===== config.mk =====
export PLATFORM = ihp-sg13g2
export DESIGN_NAME = popcount11_unary_gen
export DESIGN_NICKNAME = d
export VERILOG_FILES = /design/src/rtl/popcount11_unary_gen.sv
export SDC_FILE = /design/constraint.sdc
export NUM_CORES = 1
export LEC_CHECK = 0
export ABC_AREA = 1
export BUFFER_PORTS_ARGS = -buffer_cell sg13g2_buf_2
export CAP_MARGIN = 20
export CORE_AREA = 18 18 81 84
export CTS_BUF_LIST = sg13g2_buf_4
export DETAILED_ROUTE_END_ITERATION = 7
export DIE_AREA = 0 0 99 102
export GPL_TIMING_DRIVEN = 0
export PLACE_DENSITY = 0.72
export SETUP_SLACK_MARGIN = 0.1
export SYNTH_ARGS = -nofsm -noshare
export SYNTH_HDL_FRONTEND = slang
export SYNTH_SLANG_ARGS = --single-unit
export TNS_END_PERCENT = 5

===== constraint.sdc =====
create_clock -name clk -period 0.8 [get_ports clk]
set_input_delay 0.12 -clock clk [delete_from_list [all_inputs] [get_ports clk]]
set_output_delay 0.12 -clock clk [all_outputs]
set_load 0.05 [all_outputs]

===== src/rtl/popcount11_unary_gen.sv =====
// Count-to-unary generator: turns a count 0..N_BITS into an N_BITS-wide thermometer
// word and streams the same pattern one bit per valid/ready handshake.
module popcount11_unary_gen #(
    parameter int N_BITS = 11,
    parameter int CW     = $clog2(N_BITS + 1),
    parameter int ORDER  = 0
) (
    input  logic              clk,
    input  logic              rst,
    input  logic [CW-1:0]     in_count,
    input  logic              in_valid,
    output logic              in_ready,
    output logic              out_bit,
    output logic              out_valid,
    input  logic              out_ready,
    output logic              out_last,
    output logic [N_BITS-1:0] out_word,
    output logic              sat,
    output logic [0:0]        dbg_state
);

    // Handshakes: a transfer happens on a rising clk edge where valid and ready are
    // both high; valid never waits on ready, and the payload holds while valid & !ready.

    localparam logic [CW-1:0] MAX_CNT  = CW'(N_BITS);
    localparam logic [CW-1:0] LAST_IDX = CW'(N_BITS - 1);

    typedef enum logic [0:0] {
        IDLE  = 1'b0,
        SHIFT = 1'b1
    } state_t;

    state_t              state;
    state_t              state_nxt;
    logic [CW-1:0]       idx;
    logic [CW-1:0]       count_sat;
    logic [CW-1:0]       cnt_in_sat;
    logic [N_BITS-1:0]   therm;
    logic                accept;
    logic                advance;

    always_comb begin
        cnt_in_sat = (in_count > MAX_CNT) ? MAX_CNT : in_count;
    end

    always_comb begin
        therm = '0;
        for (int i = 0; i < N_BITS; i++) begin
            therm[i] = (CW'(i) < cnt_in_sat);
        end
    end

    always_ff @(posedge clk or posedge rst) begin
        if (rst) begin
            state <= IDLE;
        end else begin
            state <= state_nxt;
        end
    end

    // Outputs decode only registered state, so no input reaches an output combinationally.
    always_comb begin
        state_nxt = state;
        in_ready  = 1'b0;
        out_valid = 1'b0;
        out_bit   = 1'b0;
        out_last  = 1'b0;
        case (state)
            IDLE: begin
                in_ready = 1'b1;
                if (in_valid) begin
                    state_nxt = SHIFT;
                end
            end
            SHIFT: begin
                out_valid = 1'b1;
                out_last  = (idx == LAST_IDX);
                if (ORDER == 0) begin
                    out_bit = (idx < count_sat);
                end else begin
                    out_bit = (idx >= (MAX_CNT - count_sat));
                end
                if (out_ready && out_last) begin
                    state_nxt = IDLE;
                end
            end
            default: state_nxt = IDLE;
        endcase
    end

    assign accept    = in_valid & in_ready;
    assign advance   = out_valid & out_ready;
    assign dbg_state = state;

    always_ff @(posedge clk or posedge rst) begin
        if (rst) begin
            idx       <= '0;
            count_sat <= '0;
            out_word  <= '0;
            sat       <= 1'b0;
        end else if (accept) begin
            idx       <= '0;
            count_sat <= cnt_in_sat;
            out_word  <= therm;
            sat       <= (in_count > MAX_CNT);
        end else if (advance) begin
            // Wrap to zero after the last bit so idx is clean while idle.
            idx <= out_last ? '0 : idx + 1'b1;
        end
    end

endmodule

### Word level (Yosys, flattened, before mapping)

Cells that the tools add are included.

* register bits: 21
* input bits: 8
* output and inout port bits: 17
* logic and storage cells: 36

* add/sub/neg operators: 1
* $lt $le $gt $ge: 13
* equality and inequality tests: 1
* mux-type cells: 11
* bitwise gates (word level): 3
* reductions and logical operators: 2

Operators with widths (count)
* less-than comparator 3 x 4 -> 1 bit (first input constant): 4
* 2-to-1 mux 4 bit: 4
* less-than comparator 4 bit (first input constant): 3
* less-than comparator 1 x 4 -> 1 bit (first input constant): 2
* less-than comparator 2 x 4 -> 1 bit (first input constant): 2
* 2-to-1 mux 1 bit: 6
* adder 4 x 1 -> 4 bit (second input constant): 1
* == test 4 bit (second input constant): 1
* > comparator 4 bit (second input constant): 1
* less-than comparator 4 bit: 1
* bitwise AND 1 bit: 2
* case mux 1 bit (2 select lines): 1
* nonzero test 2 bit: 1
* logical AND 1 bit: 1
* inverter 1 bit: 1

### Depth between registers and ports, before layout

Gate-level depths: netlist (run 1).

* word-level depth: 5
* depth in mapped cells: 7
* depth with buffers taken out: 7

### Worst setup path before layout (run 1)

Ideal clock, no wire load.

* path kind: register to output
* from: reg state (netlist: dbg_state)
* to: out out_last
* arrival: 1.020 ns
* data required time: 0.680 ns
* path slack: -0.340 ns
* stages on the path, launching flop included: 3
* path buffers: 0
* path through: dfrbpq_1 inv_4 nor3_1

* longest elaborated chain between the ends: 1

Ends and longest elaborated chain
* from (decl): RTL line 33 `state_t state;`
* from (signal assigned): RTL line 57 `state <= state_nxt;`
* 2-to-1 mux 1 bit: RTL line 68 `case (state)`
* to (decl): RTL line 16 `output logic out_last,`

No other way between the ends.

### Worst setup path in the final report (run 1)

* from: reg idx[3]
* to: out out_last

* longest elaborated chain between the ends: 2

Ends and longest elaborated chain
* from (decl): RTL line 35 `logic [CW-1:0] idx;`
* from (signal assigned): RTL line 108 `idx <= out_last ? '0 : idx + 1'b1;`
* == test 4 bit: RTL line 77 `out_last = (idx == LAST_IDX);`
* 2-to-1 mux 1 bit: RTL line 68

No other way between the ends.

==> reports/metrics.yaml, run 1 <==
yosys:
  syn_area_um2: 1755
  syn_nets: 124
  ys_types: 18
  yosysTopAreaCell: "dfrbpq_1"
  yosysSeqAreaShare_pct: 55.84
  synthCells: 116
  synth.top_cell.area_share_pct: 55.84
  synth_area_per_cell_um2: 15.13
  ys_top_cells_by_area: "dfrbpq_1, nand2_1, a21oi_1"
  ys_ff_latch: 20
  yosysWarnings: 1
pwr:
  total_power_mw: 4.772
  power_density_nw_per_um2: 1935
  power.leakage_nw: 112.9
  vdd_ir_drop_max_uv: 12300
sta:
  fin_crit_ns: 0.9268
  slew_headroom_pct: 90.13
  drv_fanout: 0
  max_freq_ghz: 1.079
  final.setup.tns_ns: -1.267
  slew_violations: 0
  worst_pin_slew_ns: 0.2476
  whs_ns: 0.1068
  rsz0062_at_grt: "yes"
  setup_viol: 20
  post-route-worst-setup-slack_ns: -0.1268
  final.setup_skew_ns: 0.002560
  timing.final.crit_share_pct: 115.9
  hold_viol_final: 0
die:
  start_util_pct: 43.76
  fp-row-count: 17
  taps: 0
  core_um2: 4010
  boundaryPins: 25
  dieArea_um2: 10100
  die_width_um: 99
  die_y_um: 102
worst_setup_path:
  r2r-end: "out_word[7]"
  reg2reg_depth: 7
  cp.required_ns: 0.68
  timing.reg2reg.setup_slack_ns: -0.10
  cp.arrival_ns: 0.81
  cp-start-kind: "flip-flop"
  crit-reg2reg-launch: "dbg_state"
  worstSetupPathType: "reg2out"
  cp_max_fo: 3
  cp-startpoint: "idx[3]"
  worstSetupEndpointType: "primary output"
clocking:
  cts_made_buffers: 5
  path_clk_slew_ns: 0.04
  cts-root-buf: "buf_4"
  cts_buffer_depth: 2
  htreeDepth: 2
  cts_tree: "built"
  worstSkewPairLatency_ns: 0.19
  cts.sinks: 20
detailed_routing:
  antenna_left: 0
  drc: 0
  first_iter_violations: 48
  dr_total_vias: 869
  wl_um: 3540
  routedWlPerCell_um: 22.13
  drtPass1Iterations: 4
  viasPerCell: 5.431
finish:
  area_growth_pct: 40.54
  num_antenna_cells: 0
  final_area_um2: 2466
  num-nets-final: 167
  layout-drive-gt1-share_pct: 40.63
  nFillCells: 227
placed_design:
  dpl_cell_area_um2: 2048
  hpwl_um: 2596
  portBuffers: 24
  gp_congestion: 0.5220
hold_path:
  hold_path_end: "count_sat[2]"
  hold_class: "in2reg"
  hold_path_depth: 2
  min_from: "in_count[3]"
grt:
  grt_usage_pct: 5.434
  grt_pass1_wl_um: 5882
  antenna_found_initial: 0
  grt_max_degree: 9
  grt-ovfl-total: 0
  grt_pass1_vias: 915
flow_run:
  maxCapViolations: 0
status:
  violations: "setup timing"
  status: "finished, violations left"
[report_power, final]
part | switching [mW] | internal [mW]
clock network | 0.236 | 0.241
registers | 0.213 | 2.01
logic | 1.20 | 0.871
total | 1.65 | 3.12
[worst max path at each step]
stage / cells after the start / slack [ns] / to
after global placement: 5 / -0.07 / out_word[10]
after floorplan: 4 / -0.05 / idx[1]
final: 4 / -0.13 / out_last
after detailed placement: 7 / -0.29 / out_word[6]
after global routing: 5 / -0.19 / out_bit
after CTS: 4 / -0.13 / out_bit
[Yosys cell counts]
library cell,count
a21oi_1,14
nor3_1,5
buf_1,2
nand2b_1,2
nor2b_1,4
and2_1,1
inv_1,13
inv_2,1
nor2_1,7
nand3_1,3
inv_4,1
nand2_2,1
o21ai_1,11
buf_2,1
dfrbpq_1,20
nand2_1,26
nor2_2,1
a21o_1,3
[cells by family (layout without fill, tap and decap cells)]
kind of cell | count (synthesis) | in the layout | share of synthesized area, %
buffers and inverters | 18 | 62 | 6.412
and+or+nand+nor | 50 | 50 | 22.65
AOI/OAI and AO/OA | 28 | 28 | 15.10
DFF | 20 | 20 | 55.84
[area by class of cell]
type / count / area [µm²] / area share (%)
sequential: 20 / 990.7 / 40.18
inverter: 15 / 114.3 / 4.636
clock buffer: 5 / 72.58 / 2.943
timing repair buffer: 36 / 493.5 / 20.01
multi-input combinational: 78 / 722.1 / 29.29
buffer: 3 / 56.25 / 2.281
clock inverter: 3 / 16.33 / 0.6623
[timing repair]
| item | in CTS | in global routing |
|---|---|---|
| pin swaps | 5 | 3 |
| resized for setup | 32 | 16 |
| hold buffers | 0 | 0 |
| setup buffers | 4 | 2 |
| setup endpoints to repair | 26 | 29 |
| endpoints found under the hold margin | 0 | 0 |
[layout by cell type, fill, tap and decap left out, drive strengths merged]
cell	netlist	final
nand2	27	27
o21ai	11	11
nand3	3	3
a21oi	14	14
inv	15	18
dfrbpq	20	20
and2	1	1
nand2b	2	2
buf	3	44
nor3	5	5
a21o	3	3
nor2	8	8
nor2b	4	4
[sequential cells by signal (all words and copies together) (netlist names)]
| register | count |
|---|---|
| dbg_state | 1 |
| out_word | 11 |
| count_sat | 3 |
| sat | 1 |
| idx | 4 |
[per-stage QoR]
| step | cells | utilization, % | setup slack [ns] |
|---|---|---|---|
| 3_5_place_dp | 146 | 51.09 | -0.2939 |
| 6_report | 160 | 61.49 | -0.1268 |
| 3_3_place_gp | 140 | 50.00 | -0.06682 |
| 5_1_grt | 160 | 61.49 | -0.1937 |
| 2_1_floorplan | 116 | - | -0.04571 |
| 4_1_cts | 158 | 58.37 | -0.1259 |
[layer usage]
layer	vias to the layer above	wire length, µm	GRT usage [%]	share of wire [%]
Metal5	-	0	0	0
Metal4	0	91	0.3291	2.6
Metal3	15	1482	7.990	42
Metal2	377	1966	14.06	56
Metal1	477	-	-	-
[critical path, cell delays in order (launching register included)]
cell      delay, ns
dfrbpq_2       0.20
buf_1          0.09
nand2_2        0.07
nor3_2         0.13
buf_8          0.12
No activity file was read; power rests on OpenSTA's default activity.
==> run 2, diff against run 1 <==
- CORE_AREA: 18 18 81 84 -> 20 20 83 86
- DIE_AREA: 0 0 99 102 -> 0 0 103 106
==> run 2 against run 1 <==
Net effect: the flow still finishes with violations (setup timing); clock power shrank 2%; clock-buffer cell count unchanged; global-route usage is 0.50 points lower; fmax is 0.57% higher; highest routed layer unchanged; sequential share of layout area rose by 0.19 points.
==> reports/metrics.yaml, run 2 (same netlist as run 1, synthesis figures left out) <==
status:
  status: "finished, violations left"
  violations: "setup timing"
die:
  die_y_um: 106  # +3.9%
  fp-row-count: 16  # -1
  core_um2: 3774  # -5.9%
  boundaryPins: 25  # unchanged
  start_util_pct: 46.49  # +2.7 points
  die_width_um: 103  # +4.0%
  taps: 0  # unchanged
  dieArea_um2: 10920  # +8.1%
sta:
  rsz0062_at_grt: "yes"
  hold_viol_final: 0  # unchanged
  fin_crit_ns: 0.9216  # -0.005265 ns
  final.setup_skew_ns: 0.001601  # -0.0009591 ns
  timing.final.crit_share_pct: 115.2  # -0.66 points
  post-route-worst-setup-slack_ns: -0.1216  # +0.005265 ns
  slew_violations: 0  # unchanged
  slew_headroom_pct: 90.71  # +0.58 points
  worst_pin_slew_ns: 0.2329  # -0.01465 ns
  max_freq_ghz: 1.085  # +0.57%
  drv_fanout: 0  # unchanged
  whs_ns: 0.1152  # +0.008457 ns
  setup_viol: 19  # -5.0%
finish:
  largest_reg_flops: 11  # unchanged
  stdcell_count: 160  # unchanged
  largest-register: "out_word"
  layout-drive-gt1-share_pct: 41.25  # +0.62 points
  num-nets-final: 167  # unchanged
  final_area_um2: 2449  # -0.66%
  num_antenna_cells: 0  # unchanged
  area_growth_pct: 39.61
  layout_common_cells: "buf_2, nand2_1, dfrbpq_1"
  final_common_cell: "buf_2"
  fin_util_pct: 64.90  # +3.4 points
  reg.largest.list: "out_word (11), idx (4), count_sat (3)"
clocking:
  cts_tree: "built"
  cts-root-buf: "buf_4"
  worstSkewPairLatency_ns: 0.19  # about the same
  htreeDepth: 2  # unchanged
  cts.sinks: 20  # unchanged
  cts_made_buffers: 5  # unchanged
  path_clk_slew_ns: 0.04  # about the same
  cts_buffer_depth: 2  # unchanged
grt:
  grt_pass1_vias: 892  # -2.5%
  grt-ovfl-total: 0  # unchanged
  grt_usage_pct: 4.932  # -0.50 points
  grt_pass1_wl_um: 5659  # -3.8%
  antenna_found_initial: 0  # unchanged
  grt_max_degree: 9  # unchanged
placed_design:
  dpl_cell_area_um2: 2048  # unchanged
  portBuffers: 24  # unchanged
  place_inst: 146  # unchanged
  hpwl_um: 2614  # +0.66%
  gp_congestion: 0.5294  # +1.4%
detailed_routing:
  first_iter_violations: 53  # +10%
  routedWlPerCell_um: 22.56  # +2.0%
  dr_total_vias: 870  # +0.12%
  wl_um: 3610  # +2.0%
  viasPerCell: 5.438  # +0.12%
  antenna_left: 0  # unchanged
  wl_metal4_um: 91  # unchanged
  metal2_length_um: 2055  # +4.5%
  drc: 0  # unchanged
  highest_layer: "Metal4"
  wl_metal3_um: 1463  # -1.3%
  drtPass1Iterations: 4  # unchanged
pwr:
  power_density_nw_per_um2: 1903  # -1.6%
  combPwrFrac_pct: 42.4  # -1.0 points
  p_int_mw: 3.038  # -2.6%
  total_power_mw: 4.662  # -2.3%
  swShare_pct: 34.83  # +0.24 points
  pwr-share-seq_pct: 47.5  # +0.9 points
  p_switching_mw: 1.624  # -1.6%
  clkPwrFrac_pct: 10.1  # about the same
  power.leakage_nw: 102.4  # -9.3%
  vdd_ir_drop_max_uv: 14410  # +17%
flow_run:
  maxCapViolations: 0  # unchanged
worst_setup_path:
  cp.arrival_ns: 0.80  # about the same
  cp_max_fo: 4  # +1
  cp-start-kind: "flip-flop"
  worstSetupPathType: "reg2out"
  worstSetupEndpointType: "primary output"
  cp.required_ns: 0.68  # about the same
hold_path:
  hold_class: "in2reg"
[run 2: cell types whose count changed in the layout (fill, tap and decap cells not counted)]
cell | before | now
dfrbpq_2 | 6 | 5
buf_4 | 7 | 6
dfrbpq_1 | 14 | 15
nand2_2 | 7 | 8
buf_8 | 6 | 7
inv_8 | 1 | 2
inv_4 | 3 | 2
buf_16 | 3 | 2
buf_1 | 6 | 5
buf_2 | 22 | 24
nand2_1 | 20 | 19
[run 2: what timing repair did]
action / in CTS / in global routing
setup buffers: 3 / 3
resized for setup: 35 / 13
endpoints found under the hold margin: 0 / 0
hold buffers: 0 / 0
pin swaps: 6 / 3
setup endpoints to repair: 34 / 26
[run 2: worst paths after layout]
check | cells after the start | startpoint | endpoint | slack [ns]
max | 3 | idx[1] | out_last | -0.12
min | 3 | in_valid | dbg_state | 0.12
max reg2reg | 9 | dbg_state | idx[1] | -0.06
min reg2reg | 2 | out_word[5] | out_word[5] | 0.29
max in group asynchronous | 4 | rst | out_word[8] | 0.16
min in group asynchronous | 2 | rst | out_word[7] | 0.17
[run 2: stage by stage]
step | TNS [ns] | setup WS (ns)
after floorplan | -0.4541 | -0.04571
after global placement | -1.977 | -0.07792
after detailed placement | -5.199 | -0.3180
after CTS | -0.3307 | -0.1215
after global routing | -2.117 | -0.1925
final | -0.8843 | -0.1216
[run 2: layout make-up]
class	count	area, µm²
timing repair buffer	36	482.6
buffer	3	41.73
sequential	20	988.8
inverter	15	121.6
multi-input combinational	78	725.8
clock buffer	5	72.58
clock inverter	3	16.33
fill	191	1325
[run 2: per-layer routing]
| layer | up-vias | track usage (%) |
|---|---|---|
| Metal2 | 377 | 13.29 |
| Metal3 | 16 | 7.077 |
| Metal5 | - | 0 |
| Metal1 | 477 | - |
| Metal4 | 0 | 0.3678 |
[run 2: power by group through the flow]
| stage | logic [mW] | clock network, mW | registers [mW] |
|---|---|---|---|
| finish | 1.98 | 0.469 | 2.22 |
| global route | 2.14 | 0.524 | 2.26 |
| CTS | 1.88 | 0.489 | 2.21 |
| detailed placement | 1.63 | 0 | 2.19 |
| global placement | 1.60 | 0 | 2.18 |
| floorplan | 0.772 | 0 | 2.58 |
[run 2: worst max-delay path, cell delays in order, from the launching register on]
cell and delay [ns]:
dfrbpq_2 0.22, nand2_1 0.13, nor3_2 0.14, buf_8 0.12
==> run 3, diff against run 2 <==
- SKIP_LAST_GASP: unset -> 1
==> run 3 against run 2 <==
Net effect: the run still ends with setup timing unresolved; total power down 5.7%; via count down 2.5%; die area unchanged; critical endpoint is now out_bit.
==> reports/metrics.yaml, run 3 (same netlist as run 1, synthesis figures left out) <==
sta:
  hold_viol_final: 0  # unchanged
  timing.final.crit_share_pct: 113.8  # -1.4 points
  setup_viol: 17  # -2
  slew_headroom_pct: 90.97  # +0.26 points
  rsz0062_at_grt: "yes"
  max_freq_ghz: 1.099  # +1.2%
  final.setup.tns_ns: -0.7858  # +0.09855 ns
  slew_violations: 0  # unchanged
  post-route-worst-setup-slack_ns: -0.1103  # +0.01130 ns
  drv_fanout: 0  # unchanged
  worst_pin_slew_ns: 0.2263  # -0.006625 ns
  whs_ns: 0.1163  # +0.001052 ns
  final.setup_skew_ns: 0.001596  # -0.000004800 ns
  fin_crit_ns: 0.9103  # -0.01130 ns
placed_design:
  place_inst: 146  # unchanged
  gp_congestion: 0.5294  # unchanged
  dpl_cell_area_um2: 2048  # unchanged
  hpwl_um: 2614  # unchanged
  portBuffers: 24  # unchanged
clocking:
  cts_buffer_depth: 2  # unchanged
  cts.sinks: 20  # unchanged
  htreeDepth: 2  # unchanged
  postCtsHoldBufs: 0  # unchanged
  cts_tree: "built"
  cts_made_buffers: 5  # unchanged
  cts-root-buf: "buf_4"
  path_clk_slew_ns: 0.04  # about the same
  worstSkewPairLatency_ns: 0.19  # about the same
worst_setup_path:
  worst_path_max_delay_cell: "dfrbpq_2"
  crit_chain: "inv_2, o21ai_1, a21oi_1, nor2b_2, buf_8"
  cp-start-kind: "flip-flop"
  cp.arrival_ns: 0.79  # about the same
  cpPeakStageDelay_ns: 0.20  # -0.02 ns
  worstSetupEndpointType: "primary output"
  cp_max_fo: 3  # -1
  cp.required_ns: 0.68  # about the same
  worstSetupPathType: "reg2out"
grt:
  grt_usage_pct: 4.730  # -0.20 points
  grt_pass1_wl_um: 5515  # -2.5%
  grt_pass1_vias: 880  # -1.3%
  antenna_found_initial: 0  # unchanged
  grt_max_degree: 9  # unchanged
  grt-ovfl-total: 0  # unchanged
detailed_routing:
  viasPerCell: 5.401  # -0.67%
  drtPass1Iterations: 4  # unchanged
  routedWlPerCell_um: 21.03  # -6.8%
  drc: 0  # unchanged
  wl_um: 3301  # -8.6%
  dr_total_vias: 848  # -2.5%
  antenna_left: 0  # unchanged
  first_iter_violations: 43  # -19%
die:
  dieArea_um2: 10920  # unchanged
  die_width_um: 103  # unchanged
  core_um2: 3774  # unchanged
  fp-row-count: 16  # unchanged
  start_util_pct: 46.49  # unchanged
  die_y_um: 106  # unchanged
  boundaryPins: 25  # unchanged
  taps: 0  # unchanged
hold_path:
  hold_class: "in2reg"
status:
  status: "finished, violations left"
  violations: "setup timing"
flow_run:
  maxCapViolations: 0  # unchanged
finish:
  seq_area_um2: 988.8  # unchanged
  num_antenna_cells: 0  # unchanged
  largest-register: "out_word"
  area_growth_pct: 26.37
  fin_util_pct: 58.75  # -6.2 points
  nFillCells: 216  # +13%
  stdcell_count: 157  # -1.9%
  num-nets-final: 164  # -1.8%
  layout-drive-gt1-share_pct: 30.57  # -11 points
  layout_common_cells: "nand2_1, buf_2, dfrbpq_1"
  final_area_um2: 2217  # -9.5%
  reg.largest.list: "out_word (11), idx (4), count_sat (3)"
  largest_reg_flops: 11  # unchanged
  multiInputGateArea_um2: 680.4  # -6.3%
pwr:
  power_density_nw_per_um2: 1983  # +4.2%
  vdd_ir_drop_max_uv: 22240  # +54%
  power.leakage_nw: 108.2  # +5.7%
## run 3: changes by cell type in the layout (fill, tap and decap cells not counted), sizes merged
cell,change
buf,-3
## run 3: area by class of cell
class                      count  area share (%)
sequential                    20           44.60
multi-input combinational     78           30.69
timing repair buffer          33           14.57
inverter                      15           4.828
clock buffer                   5           3.273
buffer                         3           1.309
clock inverter                 3          0.7365
## run 3: per-stage QoR
stage / total power, mW / setup WS, ns
4_1_cts: 4.444 / -0.1222
5_1_grt: 4.662 / -0.2007
2_1_floorplan: 3.356 / -0.04571
3_3_place_gp: 3.785 / -0.07792
6_report: 4.397 / -0.1103
3_5_place_dp: 3.826 / -0.3180
## run 3: final timing paths
| path | cells past startpoint | end | slack (ns) | startpoint |
|---|---|---|---|---|
| worst min-delay path | 3 | dbg_state | 0.12 | in_valid |
| worst max register to register | 8 | out_word[4] | -0.08 | dbg_state |
| min in group asynchronous | 2 | out_word[7] | 0.17 | rst |
| max in group asynchronous | 4 | count_sat[2] | 0.09 | rst |
| worst min register to register | 2 | out_word[10] | 0.30 | out_word[10] |
| worst max-delay path | 5 | out_bit | -0.11 | idx[3] |
## run 3: report_power, final
group          total [mW]  switching (mW)  internal [mW]
sequential           2.20           0.196           2.00
combinational        1.73            1.10          0.627
clock               0.469           0.228          0.241
total                4.40            1.52           2.87
## run 3: timing repair
action / in CTS / in global routing
cloned: 0 / 0
pin swaps: 2 / 0
setup endpoints to repair: 34 / 34
endpoints found under the hold margin: 0 / 0
gates resized for setup: 15 / 1
setup buffers: 3 / 0
## run 3: per-layer routing
metal / GRT usage [%] / part of all wire [%] / vias to the layer above / routed length (µm)
Metal1: - / - / 468 / -
Metal5: 0 / 0 / - / 0
Metal4: 0.3678 / 4.3 / 0 / 141
Metal2: 12.37 / 53 / 355 / 1749
Metal3: 7.044 / 43 / 25 / 1410
## run 3: worst max-delay path: cells and delay by family, from the launching register on
kind / cells / cell delay (ns)
AND/OR/NAND/NOR: 1 / 0.13
flip-flops: 1 / 0.20
buffers and inverters: 2 / 0.14
AO/OA/AOI/OAI: 2 / 0.13
